**src/rtl/sc_aux_downcounter.sv**
```systemverilog
// Loadable down-counter/timer with one-cycle terminal-count pulse and optional auto-reload.
// Load is visible one cycle after the strobe edge; tc rises the cycle after count==1 is consumed.
module sc_aux_downcounter #(
  parameter int auxDOWNCOUNTER_DATAWIDTH = 8
) (
  input  logic                                SC_auxDOWNCOUNTER_CLOCK_50,
  input  logic                                SC_auxDOWNCOUNTER_RESET_InLow,
  input  logic                                SC_auxDOWNCOUNTER_load_InLow,
  input  logic [auxDOWNCOUNTER_DATAWIDTH-1:0] SC_auxDOWNCOUNTER_data_InBUS,
  input  logic                                SC_auxDOWNCOUNTER_downcount_InLow,
  input  logic                                SC_auxDOWNCOUNTER_autoreload_InHigh,
  output logic [auxDOWNCOUNTER_DATAWIDTH-1:0] SC_auxDOWNCOUNTER_data_OutBUS,
  output logic                                SC_auxDOWNCOUNTER_tc_OutHigh,
  output logic                                SC_auxDOWNCOUNTER_busy_OutHigh,
  output logic                                SC_auxDOWNCOUNTER_zero_OutHigh
);

  localparam int W = auxDOWNCOUNTER_DATAWIDTH;
  localparam logic [W-1:0] ONE = {{(W-1){1'b0}}, 1'b1};

  typedef enum logic [1:0] {
    IDLE    = 2'd0,
    RUN     = 2'd1,
    EXPIRED = 2'd2
  } state_t;

  state_t         state_q, state_d;
  logic [W-1:0]   count_q, count_d;
  logic [W-1:0]   reload_q, reload_d;
  logic           tc_q, tc_d;

  always_ff @(posedge SC_auxDOWNCOUNTER_CLOCK_50) begin
    if (!SC_auxDOWNCOUNTER_RESET_InLow) begin
      state_q  <= IDLE;
      count_q  <= '0;
      reload_q <= '0;
      tc_q     <= 1'b0;
    end else begin
      state_q  <= state_d;
      count_q  <= count_d;
      reload_q <= reload_d;
      tc_q     <= tc_d;
    end
  end

  always_comb begin
    state_d  = state_q;
    count_d  = count_q;
    reload_d = reload_q;
    tc_d     = 1'b0;
    if (!SC_auxDOWNCOUNTER_load_InLow) begin
      // Load beats any same-edge decrement or terminal count.
      count_d  = SC_auxDOWNCOUNTER_data_InBUS;
      reload_d = SC_auxDOWNCOUNTER_data_InBUS;
      state_d  = (SC_auxDOWNCOUNTER_data_InBUS != '0) ? RUN : IDLE;
    end else begin
      case (state_q)
        RUN: begin
          if (!SC_auxDOWNCOUNTER_downcount_InLow) begin
            if (count_q == ONE) begin
              tc_d = 1'b1;
              if (SC_auxDOWNCOUNTER_autoreload_InHigh) begin
                count_d = reload_q;
              end else begin
                count_d = '0;
                state_d = EXPIRED;
              end
            end else begin
              count_d = count_q - ONE;
            end
          end
        end
        IDLE, EXPIRED: begin
          state_d = state_q;
        end
        default: begin
          state_d = IDLE;
        end
      endcase
    end
  end

  assign SC_auxDOWNCOUNTER_data_OutBUS  = count_q;
  assign SC_auxDOWNCOUNTER_tc_OutHigh   = tc_q;
  assign SC_auxDOWNCOUNTER_busy_OutHigh = (state_q == RUN);
  assign SC_auxDOWNCOUNTER_zero_OutHigh = (count_q == '0);

endmodule

```
**config.mk**
```make
export PLATFORM = ihp-sg13g2
export DESIGN_NAME = sc_aux_downcounter
export DESIGN_NICKNAME = d
export VERILOG_FILES = /design/src/rtl/sc_aux_downcounter.sv
export SDC_FILE = /design/constraint.sdc
export NUM_CORES = 1
export LEC_CHECK = 0
export ABC_AREA = 1
export BUFFER_PORTS_ARGS = -buffer_cell sg13g2_buf_2
export CORE_AREA = 20 20 83 86
export DETAILED_ROUTE_END_ITERATION = 16
export DIE_AREA = 0 0 103 106
export GPL_TIMING_DRIVEN = 0
export HOLD_SLACK_MARGIN = 0.1
export PLACE_DENSITY = 0.82
export SLEW_MARGIN = 5
export SYNTH_ARGS = -nofsm -noshare
export SYNTH_HDL_FRONTEND = slang
export SYNTH_SLANG_ARGS = --single-unit
export TNS_END_PERCENT = 50
```
**constraint.sdc**
```tcl
create_clock -name SC_auxDOWNCOUNTER_CLOCK_50 -period 2.8 [get_ports SC_auxDOWNCOUNTER_CLOCK_50]
set_clock_uncertainty 0.1 [all_clocks]
set_input_delay 0.14 -clock SC_auxDOWNCOUNTER_CLOCK_50 [delete_from_list [all_inputs] [get_ports SC_auxDOWNCOUNTER_CLOCK_50]]
set_output_delay 0.14 -clock SC_auxDOWNCOUNTER_CLOCK_50 [all_outputs]
set_load 0.02 [all_outputs]
```
**ihp-sg13g2_excerpts/config.mk**
```make
# From ihp-sg13g2/config.mk (excerpt)
# A value set with ?= is a default, which the design's own settings replace.
export DONT_USE_CELLS += \
sg13g2_lgcp_1 \
sg13g2_sighold \
sg13g2_slgcp_1 \
sg13g2_dfrbp_2
export IO_PLACER_V ?= Metal2
export IO_PLACER_H ?= Metal3
export MIN_ROUTING_LAYER    ?= Metal2
export MAX_ROUTING_LAYER    ?= Metal5
```
**ihp-sg13g2_excerpts/tech.lef**
```lef
# From ihp-sg13g2/lef/sg13g2_tech.lef (excerpt)
LAYER Metal2
  TYPE ROUTING ;
  DIRECTION VERTICAL ;
  PITCH 0.48 ;
  WIDTH 0.20 ;
END Metal2
LAYER Metal3
  TYPE ROUTING ;
  DIRECTION HORIZONTAL ;
  PITCH 0.42 ;
  WIDTH 0.20 ;
END Metal3
LAYER Metal4
  TYPE ROUTING ;
  DIRECTION VERTICAL ;
  PITCH 0.48 ;
  WIDTH 0.20 ;
END Metal4
LAYER Metal5
  TYPE ROUTING ;
  DIRECTION HORIZONTAL ;
  PITCH 0.42 ;
  WIDTH 0.20 ;
END Metal5
# From ihp-sg13g2/lef/sg13g2_stdcell.lef (excerpt)
SITE CoreSite
  CLASS CORE ;
  SIZE 0.48 BY 3.78 ;
END CoreSite
```
**ihp-sg13g2_excerpts/setRC.tcl**
```tcl
# From ihp-sg13g2/setRC.tcl (excerpt)
# kohm/um and pF/um, for estimates until the routed wires are extracted.
set_layer_rc -layer Metal2 -resistance 2.53519E-03 -capacitance 1.69121E-04
set_layer_rc -layer Metal3 -resistance 1.54329E-03 -capacitance 1.82832E-04
set_layer_rc -layer Metal4 -resistance 6.31424E-04 -capacitance 1.66454E-04
set_layer_rc -layer Metal5 -resistance 6.84051E-04 -capacitance 8.57431E-05
set_wire_rc -signal -resistance 2.07259E-03 -capacitance 1.73072E-04
set_wire_rc -clock -resistance 2.48603E-03 -capacitance 1.44812E-04
```
**ihp-sg13g2_excerpts/cells.lib**
```liberty
/* An excerpt, not the whole library; the values are those that the flow read. Cells: for some kinds
   of gate, the type with the most instances after synthesis. It also covers part of the worst setup
   path after synthesis. Some of that path's arcs have their delay table, with only the index points
   near the path's slews and loads. Further tables are examples, with their first few index points
   only. Everything else is left out. */
/* ihp-sg13g2/lib/sg13g2_stdcell_typ_1p20V_25C.lib */
library (sg13g2_stdcell_typ_1p20V_25C) {
  delay_model : table_lookup;
  capacitive_load_unit (1,pf);
  leakage_power_unit : "1pW";
  time_unit : "1ns";
  voltage_unit : "1V";
  input_threshold_pct_fall : 50;
  input_threshold_pct_rise : 50;
  nom_temperature : 25;
  nom_voltage : 1.2;
  output_threshold_pct_fall : 50;
  output_threshold_pct_rise : 50;
  slew_lower_threshold_pct_fall : 20;
  slew_lower_threshold_pct_rise : 20;
  slew_upper_threshold_pct_fall : 80;
  slew_upper_threshold_pct_rise : 80;
  operating_conditions (sg13g2_stdcell_typ_1p20V_25C) {
    process : 1;
    temperature : 25;
    voltage : 1.2;
  }
  lu_table_template (TIMING_DELAY_7x7ds1) {
    variable_1 : input_net_transition;
    variable_2 : total_output_net_capacitance;
  }
  power_lut_template (passive_POWER_7x1ds1) {
    variable_1 : input_transition_time;
  }
  cell (sg13g2_a21oi_1) {
    area : 9.072;
    cell_leakage_power : 114.477;
    pin (Y) {
      direction : "output";
      function : "!((A1*A2)+B1)";
    }
    pin (A1) {
      direction : "input";
      capacitance : 0.00301392;
      rise_capacitance : 0.00298592;
      fall_capacitance : 0.00304192;
    }
    pin (A2) {
      direction : "input";
      capacitance : 0.00304949;
      rise_capacitance : 0.00309582;
      fall_capacitance : 0.00300316;
    }
    pin (B1) {
      direction : "input";
      capacitance : 0.00287829;
      rise_capacitance : 0.0029488;
      fall_capacitance : 0.00280779;
    }
  }
  cell (sg13g2_dfrbpq_1) {
    area : 48.9888;
    cell_leakage_power : 510.516;
    pin (Q) {
      direction : "output";
      function : "IQ";
      timing () {
        related_pin : "CLK";
        timing_sense : non_unate;
        timing_type : rising_edge;
        cell_rise (TIMING_DELAY_7x7ds1) {
          index_1 ("0.0186, 0.0966, 0.174");
          index_2 ("0.0234, 0.039, 0.0648");
          values ( \
            "0.221556, 0.264872, 0.336742", \
            "0.259702, 0.303134, 0.374646", \
            "0.28525, 0.328671, 0.400172" \
          );
        }
      }
    }
    pin (CLK) {
      direction : "input";
      capacitance : 0.00276968;
      rise_capacitance : 0.00296935;
      fall_capacitance : 0.00253673;
      internal_power () {
        rise_power (passive_POWER_7x1ds1) {
          index_1 ("0.0186, 0.0966");
          values ( \
            "0.0110468, 0.0106605" \
          );
        }
      }
    }
    pin (D) {
      direction : "input";
      capacitance : 0.00141962;
      rise_capacitance : 0.00140953;
      fall_capacitance : 0.00142972;
    }
    pin (RESET_B) {
      direction : "input";
      capacitance : 0.00508666;
      rise_capacitance : 0.00509659;
      fall_capacitance : 0.00507838;
    }
    ff (IQ,IQN) {
      clear : "RESET_B'";
      clocked_on : "CLK";
      next_state : "D";
    }
  }
  cell (sg13g2_inv_1) {
    area : 5.4432;
    cell_leakage_power : 63.0032;
    pin (Y) {
      direction : "output";
      function : "!(A)";
    }
    pin (A) {
      direction : "input";
      capacitance : 0.00286745;
      rise_capacitance : 0.0029192;
      fall_capacitance : 0.00281571;
    }
  }
  cell (sg13g2_inv_2) {
    area : 7.2576;
    pin (Y) {
      direction : "output";
      function : "!(A)";
      timing () {
        related_pin : "A";
        timing_sense : negative_unate;
        timing_type : combinational;
        cell_fall (TIMING_DELAY_7x7ds1) {
          index_1 ("0.174, 0.3294");
          index_2 ("0.001, 0.0468, 0.078");
          values ( \
            "0.0429622, 0.15119, 0.195612", \
            "0.0539328, 0.201876, 0.259013" \
          );
        }
      }
    }
    pin (A) {
      direction : "input";
      capacitance : 0.00567488;
      rise_capacitance : 0.0057764;
      fall_capacitance : 0.00557335;
    }
  }
  cell (sg13g2_nand2_1) {
    area : 7.2576;
    cell_leakage_power : 81.2456;
    pin (Y) {
      direction : "output";
      function : "!(A*B)";
    }
    pin (A) {
      direction : "input";
      capacitance : 0.00288593;
      rise_capacitance : 0.00292764;
      fall_capacitance : 0.00284422;
    }
    pin (B) {
      direction : "input";
      capacitance : 0.00297812;
      rise_capacitance : 0.00309603;
      fall_capacitance : 0.0028602;
    }
  }
  cell (sg13g2_nand2_2) {
    area : 10.8864;
    pin (Y) {
      direction : "output";
      function : "!(A*B)";
      timing () {
        related_pin : "A";
        timing_sense : negative_unate;
        timing_type : combinational;
        cell_fall (TIMING_DELAY_7x7ds1) {
          index_1 ("0.0186, 0.0966, 0.174");
          index_2 ("0.001, 0.0468");
          values ( \
            "0.027759, 0.128487", \
            "0.0486642, 0.169885", \
            "0.0604594, 0.205843" \
          );
        }
      }
    }
    pin (A) {
      direction : "input";
      capacitance : 0.00559162;
      rise_capacitance : 0.00568422;
      fall_capacitance : 0.00549903;
    }
    pin (B) {
      direction : "input";
      capacitance : 0.00571313;
      rise_capacitance : 0.00595231;
      fall_capacitance : 0.00547395;
    }
  }
  cell (sg13g2_nor2_1) {
    area : 7.2576;
    cell_leakage_power : 82.9235;
    pin (Y) {
      direction : "output";
      function : "!(A+B)";
    }
    pin (A) {
      direction : "input";
      capacitance : 0.00304068;
      rise_capacitance : 0.00301218;
      fall_capacitance : 0.00306918;
    }
    pin (B) {
      direction : "input";
      capacitance : 0.00291906;
      rise_capacitance : 0.00299277;
      fall_capacitance : 0.00284534;
    }
  }
  cell (sg13g2_nor2_2) {
    area : 10.8864;
    pin (Y) {
      direction : "output";
      function : "!(A+B)";
      timing () {
        related_pin : "B";
        timing_sense : negative_unate;
        timing_type : combinational;
        cell_rise (TIMING_DELAY_7x7ds1) {
          index_1 ("0.0186, 0.0966, 0.174");
          index_2 ("0.0234, 0.039");
          values ( \
            "0.0993172, 0.144975", \
            "0.133242, 0.179925", \
            "0.161613, 0.212425" \
          );
        }
      }
    }
    pin (A) {
      direction : "input";
      capacitance : 0.00580332;
      rise_capacitance : 0.0057576;
      fall_capacitance : 0.00584904;
    }
    pin (B) {
      direction : "input";
      capacitance : 0.00560432;
      rise_capacitance : 0.00575112;
      fall_capacitance : 0.00545751;
    }
  }
  cell (sg13g2_o21ai_1) {
    area : 9.072;
    pin (Y) {
      direction : "output";
      function : "!((A1+A2)*B1)";
      timing () {
        related_pin : "A2";
        timing_sense : negative_unate;
        timing_type : combinational;
        cell_rise (TIMING_DELAY_7x7ds1) {
          index_1 ("0.0186, 0.0966");
          index_2 ("0.001, 0.0234, 0.039");
          values ( \
            "0.0584838, 0.216364, 0.323736", \
            "0.0878974, 0.251992, 0.359716" \
          );
        }
      }
    }
    pin (A1) {
      direction : "input";
      capacitance : 0.00337155;
      rise_capacitance : 0.00346418;
      fall_capacitance : 0.00327892;
    }
    pin (A2) {
      direction : "input";
      capacitance : 0.0033406;
      rise_capacitance : 0.00352754;
      fall_capacitance : 0.00315366;
    }
    pin (B1) {
      direction : "input";
      capacitance : 0.00320963;
      rise_capacitance : 0.00329962;
      fall_capacitance : 0.00311964;
    }
  }
}
```
; ---- After elaboration in Yosys (flattened, before gate mapping)
; Cells that the tools add are included.
[totals]
regBits = 19
in_bits = 13
out_inout_bits = 11
word_cells = 36
[op_classes]
addsub = 1
n_eq_ne = 9
n_mux = 12
bitwise_logic = 3
reduce_logical = 7
[ops]
columns = cell, n
row1 = $mux 8, 5
row2 = $eq 8x1->1 const B, 1
row3 = $logic_not 8->1, 1
row4 = $mux 2, 4
row5 = $reduce_bool 8->1, 1
row6 = $sub 8x1->8 const B, 1
row7 = $ne 3x3->1 const B, 2
row8 = $ne 2x2->1 const B, 2
row9 = $pmux 2 s2, 1
row10 = $reduce_and 4->1, 1
row11 = $reduce_or 4->1, 1
row12 = $ne 3x2->1 const B, 1
row13 = $not 1->1, 3
row14 = $eq 2x1->1 const B, 1
row15 = $eq 2x2->1 const B, 1
row16 = $logic_not 2->1, 1
row17 = $mux 1, 2
row18 = $ne 2x1->1 const B, 1
row19 = $reduce_and 2->1, 1
row20 = $reduce_or 2->1, 1

; ---- Longest topological paths before layout
[depth]
word_depth = 5
ltp_mapped = 8
ltp_nobuf = 8

; ---- Worst setup path after synthesis
; Ideal clock, no wire load.
[synth_timing]
path_type = reg2reg
from = register count_q[0], in the netlist SC_auxDOWNCOUNTER_data_OutBUS[0]
to = register count_q[6], in the netlist SC_auxDOWNCOUNTER_data_OutBUS[6]
setup_ps = 120
arrival_ps = 825
required_time_ps = 2580
setup_slack_ps = 1755
path_stages_with_launch = 9
n_path_buf = 0
period_less_slack_ps = 1045
path_cell_list = dfrbpq_1 inv_2 nor2_1 nand2_2 nor2_2 nand2_2 o21ai_1 nor2_1 nor2b_1
[synth_between]
elab_chain_cells = 5
word_cells_on_any_way = 6
classes_between = add/sub (1) / eq/ne (1) / mux (4)
[synth_lines]
columns = element, line_no
row1 = from (decl), 28  ; logic [W-1:0] count_q, count_d;
row2 = from (signal assigned), 40  ; count_q <= count_d;
row3 = $sub 8x1->8 / $eq 8x1->1 (equally long branches), "69, 60"
row4 = $mux 8 *, 60  ; if (count_q == ONE) begin
row5 = $mux 8 *, 59  ; if (!SC_auxDOWNCOUNTER_downcount_InLow) begin
row6 = $mux 8 *, 57  ; case (state_q)
row7 = $mux 8 *, 51  ; if (!SC_auxDOWNCOUNTER_load_InLow) begin
; Mark *: on every way between the ends. The rest lies on a longest branch, timed or not. The select of a mux whose other input is x is not followed.
; A chain may end at the register's enable or synchronous reset.

; ---- The excerpt's cells in the synthesized netlist
[synth_cells_by_type]
columns = cell, n, area_um2
row1 = nand2_1, 31, 225.0
row2 = a21oi_1, 24, 217.7
row3 = dfrbpq_1, 19, 930.8
row4 = inv_1, 14, 76.2
row5 = nor2_1, 12, 87.1
row6 = o21ai_1, 9, 81.6
row7 = nor2_2, 7, 76.2
row8 = nand2_2, 3, 32.7
row9 = inv_2, 1, 7.3
row10 = types not in the excerpt (14), 32, 355.6
row11 = all cells, 152, 2090.2

; ---- Slew, load and delay along the worst setup path after synthesis
; Ideal clock, no wire load.
[synth_path_start]
path_type = reg2reg
launch_clock_arrival_ns = 0.0000
[synth_arcs]
columns = cell, pins, edges, input_transition_ns, fanout, load_pF, arc_delay_ns
row1 = dfrbpq_1, CLK -> Q, rise -> rise, 0.0000, 8, 0.0475, 0.2794
row2 = inv_2, A -> Y, rise -> fall, 0.1996, 1, 0.0028, 0.0494
row3 = nor2_1, B -> Y, fall -> rise, 0.0370, 1, 0.0057, 0.0691
row4 = nand2_2, A -> Y, rise -> fall, 0.0764, 2, 0.0084, 0.0620
row5 = nor2_2, B -> Y, fall -> rise, 0.0474, 8, 0.0259, 0.1192
row6 = nand2_2, A -> Y, rise -> fall, 0.1254, 3, 0.0092, 0.0762
row7 = o21ai_1, A2 -> Y, fall -> rise, 0.0573, 1, 0.0030, 0.0874
row8 = nor2_1, B -> Y, rise -> fall, 0.0718, 1, 0.0028, 0.0421
row9 = nor2b_1, A -> Y, fall -> rise, 0.0273, 1, 0.0014, 0.0403
[synth_path_end]
arrival_ns = 0.8252
required_time_ns = 2.5802
setup_slack_ns = 1.7550

==> flow_metrics.tcl <==
set metrics [dict create \
    status "completed" \
    rows 16 \
    cap_violations 0 \
    wl_metal2_mm 2.26 \
    drive_gt1_share_pct 20.2 \
    wire_per_inst_um 20.7 \
    synthFlopType "dfrbpq_1" \
    dpl_cell_area_um2 2470 \
    postCtsSetupBuffers 0 \
    drc_errors 0 \
    cts-root-buf "buf_2" \
    p_seq_share_pct 66.4 \
    yosys.area.top_type "dfrbpq_1" \
    die_w_um 103 \
    first_iter_violations 119 \
    min_period_ps 1420 \
    worst_setup_hold_path_clk_slew_ps 60 \
    fp.coreArea_um2 3770 \
    p_comb_share_pct 18.0 \
    p_sw_share_pct 21.7 \
    vias_per_cell 5.58 \
    drv_fanout 0 \
    taps 0 \
    slew_headroom_pct 91.8 \
    setup_viol_count_final 0 \
    port_buffers 23 \
    dr.pass1.iters 4 \
    p_int_uw 468 \
    synth-seq-cells 19 \
    cts_buffers 5 \
    report.final.slew_viol_count 0 \
    post_cts_resized 0 \
    crit_arrival_ps 1400 \
    p_leak_uw 0.0817 \
    grt_start_max_net_pins 9 \
    crit_path_end_kind "flop" \
    yosys_warnings 1 \
    ys_top_cells_by_count "nand2_1 (31), a21oi_1 (24), dfrbpq_1 (19)" \
    setup-tns-final_ps 0 \
    holdBufCountCts 9 \
    synthCells 152 \
    finalPower_uw 598 \
    postSynthAreaPerCell_um2 13.8 \
    finalHoldViolCount 0 \
    fmax_ghz 0.707 \
    drt-total-wl_mm 4.42 \
    wl_metal3_mm 1.96 \
    hold_class "input port to flop" \
    power.share.clock_pct 15.6 \
    yosysSeqAreaShare_pct 44.5 \
    gp_congestion 0.512 \
    finish.net_count 227 \
    vias 1189 \
    start_kind "input port" \
    rsz0062_at_grt "false" \
    first_global_vias 1183 \
    worstSetupPathType "input port to flop" \
    p_switching_uw 130 \
    detail-route-antenna-nets 0 \
    metal4_length_um 197 \
    cts_num_sinks 19 \
    yosysMostFrequentCell "nand2_1" \
    clk_latency_ps 200 \
    crit_fanout 8 \
    die_area_um2 10900 \
    synth_top_area_share_pct 44.5 \
    r2r_slack_ps 1550 \
    ys_types 23 \
    ir_drop_v 0.00144 \
    p_per_area_nw_per_um2 224 \
    dp_hpwl_mm 3.42 \
    antenna_found_initial 0 \
    grt_use_total_pct 6.19 \
    areaGrowthSynthToFinish_pct 27.4 \
    clock_path_buffers 2 \
    htree_levels 2 \
    insertedDiodeCount 0 \
    grt_pass1_wl_mm 7.23 \
    highest_layer "Metal4" \
    syn-cell-area_um2 2090 \
    tightest_slew_ps 206 \
    synth.area.top_cells "dfrbpq_1 (45%), nand2_1 (11%), a21oi_1 (10%), nor2_1 (4.2%), o21ai_1 (3.9%)" \
    ios 24 \
    design_area_um2 2660 \
    fin_util_pct 70.6 \
    initial_core_util_pct 55.4 \
    die_h_um 106 \
    grt_overflow 0 \
    cts_tree "done" \
    worstPathRequired_ps 2780 \
    fin_crit_sh_pct 50.5 \
]
[metal layers]
layer | global-route usage, % | vias to the layer above
Metal1 | - | 618
Metal2 | 15.9 | 527
Metal3 | 9.55 | 44
Metal4 | 0.322 | 0
Metal5 | 0 | -
[worst max-delay path, stage by stage]
cell,delay (ps)
buf_2,80
inv_1,70
buf_4,110
buf_1,170
buf_8,120
buf_1,170
o21ai_1,100
a21oi_1,70
dlygate4sd3_1,380
[power groups by stage]
stage / Clock (µW) / Sequential [µW] / Combinational [µW]
after floorplan: 0 / 405 / 60.4
after global placement: 0 / 401 / 94.1
after detailed placement: 0 / 402 / 98.5
after CTS: 96.5 / 396 / 107
after global routing: 108 / 398 / 118
final: 93.6 / 397 / 108
[kinds of logic (layout without fill, tap and decap cells)]
group | Yosys count | after routing | synth area share, %
flops | 19 | 19 | 44.5
buf+inv | 20 | 63 | 8.42
other cells | 1 | 19 | 0.347
xor+xnor | 1 | 1 | 0.694
simple gates | 76 | 76 | 30.6
compound gates | 35 | 35 | 15.4
[cells in the final DEF (no fill, tap or decap)]
cell / synthesis / layout
dlygate4sd3_1: 0 / 9
a21o_1: 1 / 1
xnor2_1: 1 / 1
and3_1: 1 / 1
nor4_1: 2 / 2
nand2_2: 3 / 3
buf_4: 1 / 1
inv_2: 1 / 1
nor3_1: 3 / 3
inv_1: 14 / 15
nor2_2: 7 / 7
nand2_1: 31 / 31
a22oi_1: 1 / 1
nand3_1: 8 / 8
buf_8: 3 / 3
tiehi: 1 / 19
buf_2: 0 / 28
dfrbpq_1: 19 / 19
buf_1: 1 / 6
a21oi_1: 24 / 24
nor2_1: 12 / 12
nand2b_1: 3 / 3
nor2b_1: 5 / 5
o21ai_1: 9 / 9
nand4_1: 1 / 1
[path summary, 6_finish.rpt]
check	startpoint	end	cells past startpoint
min reg2reg	state_q[1]	state_q[1]	2
max	SC_auxDOWNCOUNTER_load_InLow	reload_q[3]	9
max reg2reg	SC_auxDOWNCOUNTER_data_OutBUS[0]	SC_auxDOWNCOUNTER_data_OutBUS[0]	8
min	SC_auxDOWNCOUNTER_data_InBUS[2]	reload_q[2]	3
[registers in the layout, indices dropped and copies added (netlist names)]
signal	cells
state_q	2
reload_q	8
SC_auxDOWNCOUNTER_tc_OutHigh	1
SC_auxDOWNCOUNTER_data_OutBUS	8
[cell type report]
type                            instances  area, µm²
Clock buffer                            5       45.4
Inverter                               15       83.5
Sequential cell                        19        931
Clock inverter                          1       5.44
Buffer                                  5       92.5
Fill cell                             199       1110
Tie cell                               19        138
Multi-Input combinational cell        112        976
Timing Repair Buffer                   37        392
[per-stage QoR]
step | hold slack [ps] | setup WS, ps | std cells
after global routing | 113 | 1300 | 213
after global placement | 190 | 1640 | 193
after CTS | 110 | 1420 | 213
after floorplan | 126 | 1760 | 170
after detailed placement | 199 | 1550 | 198
final | 118 | 1380 | 213
(Power assumes the default switching activity.)
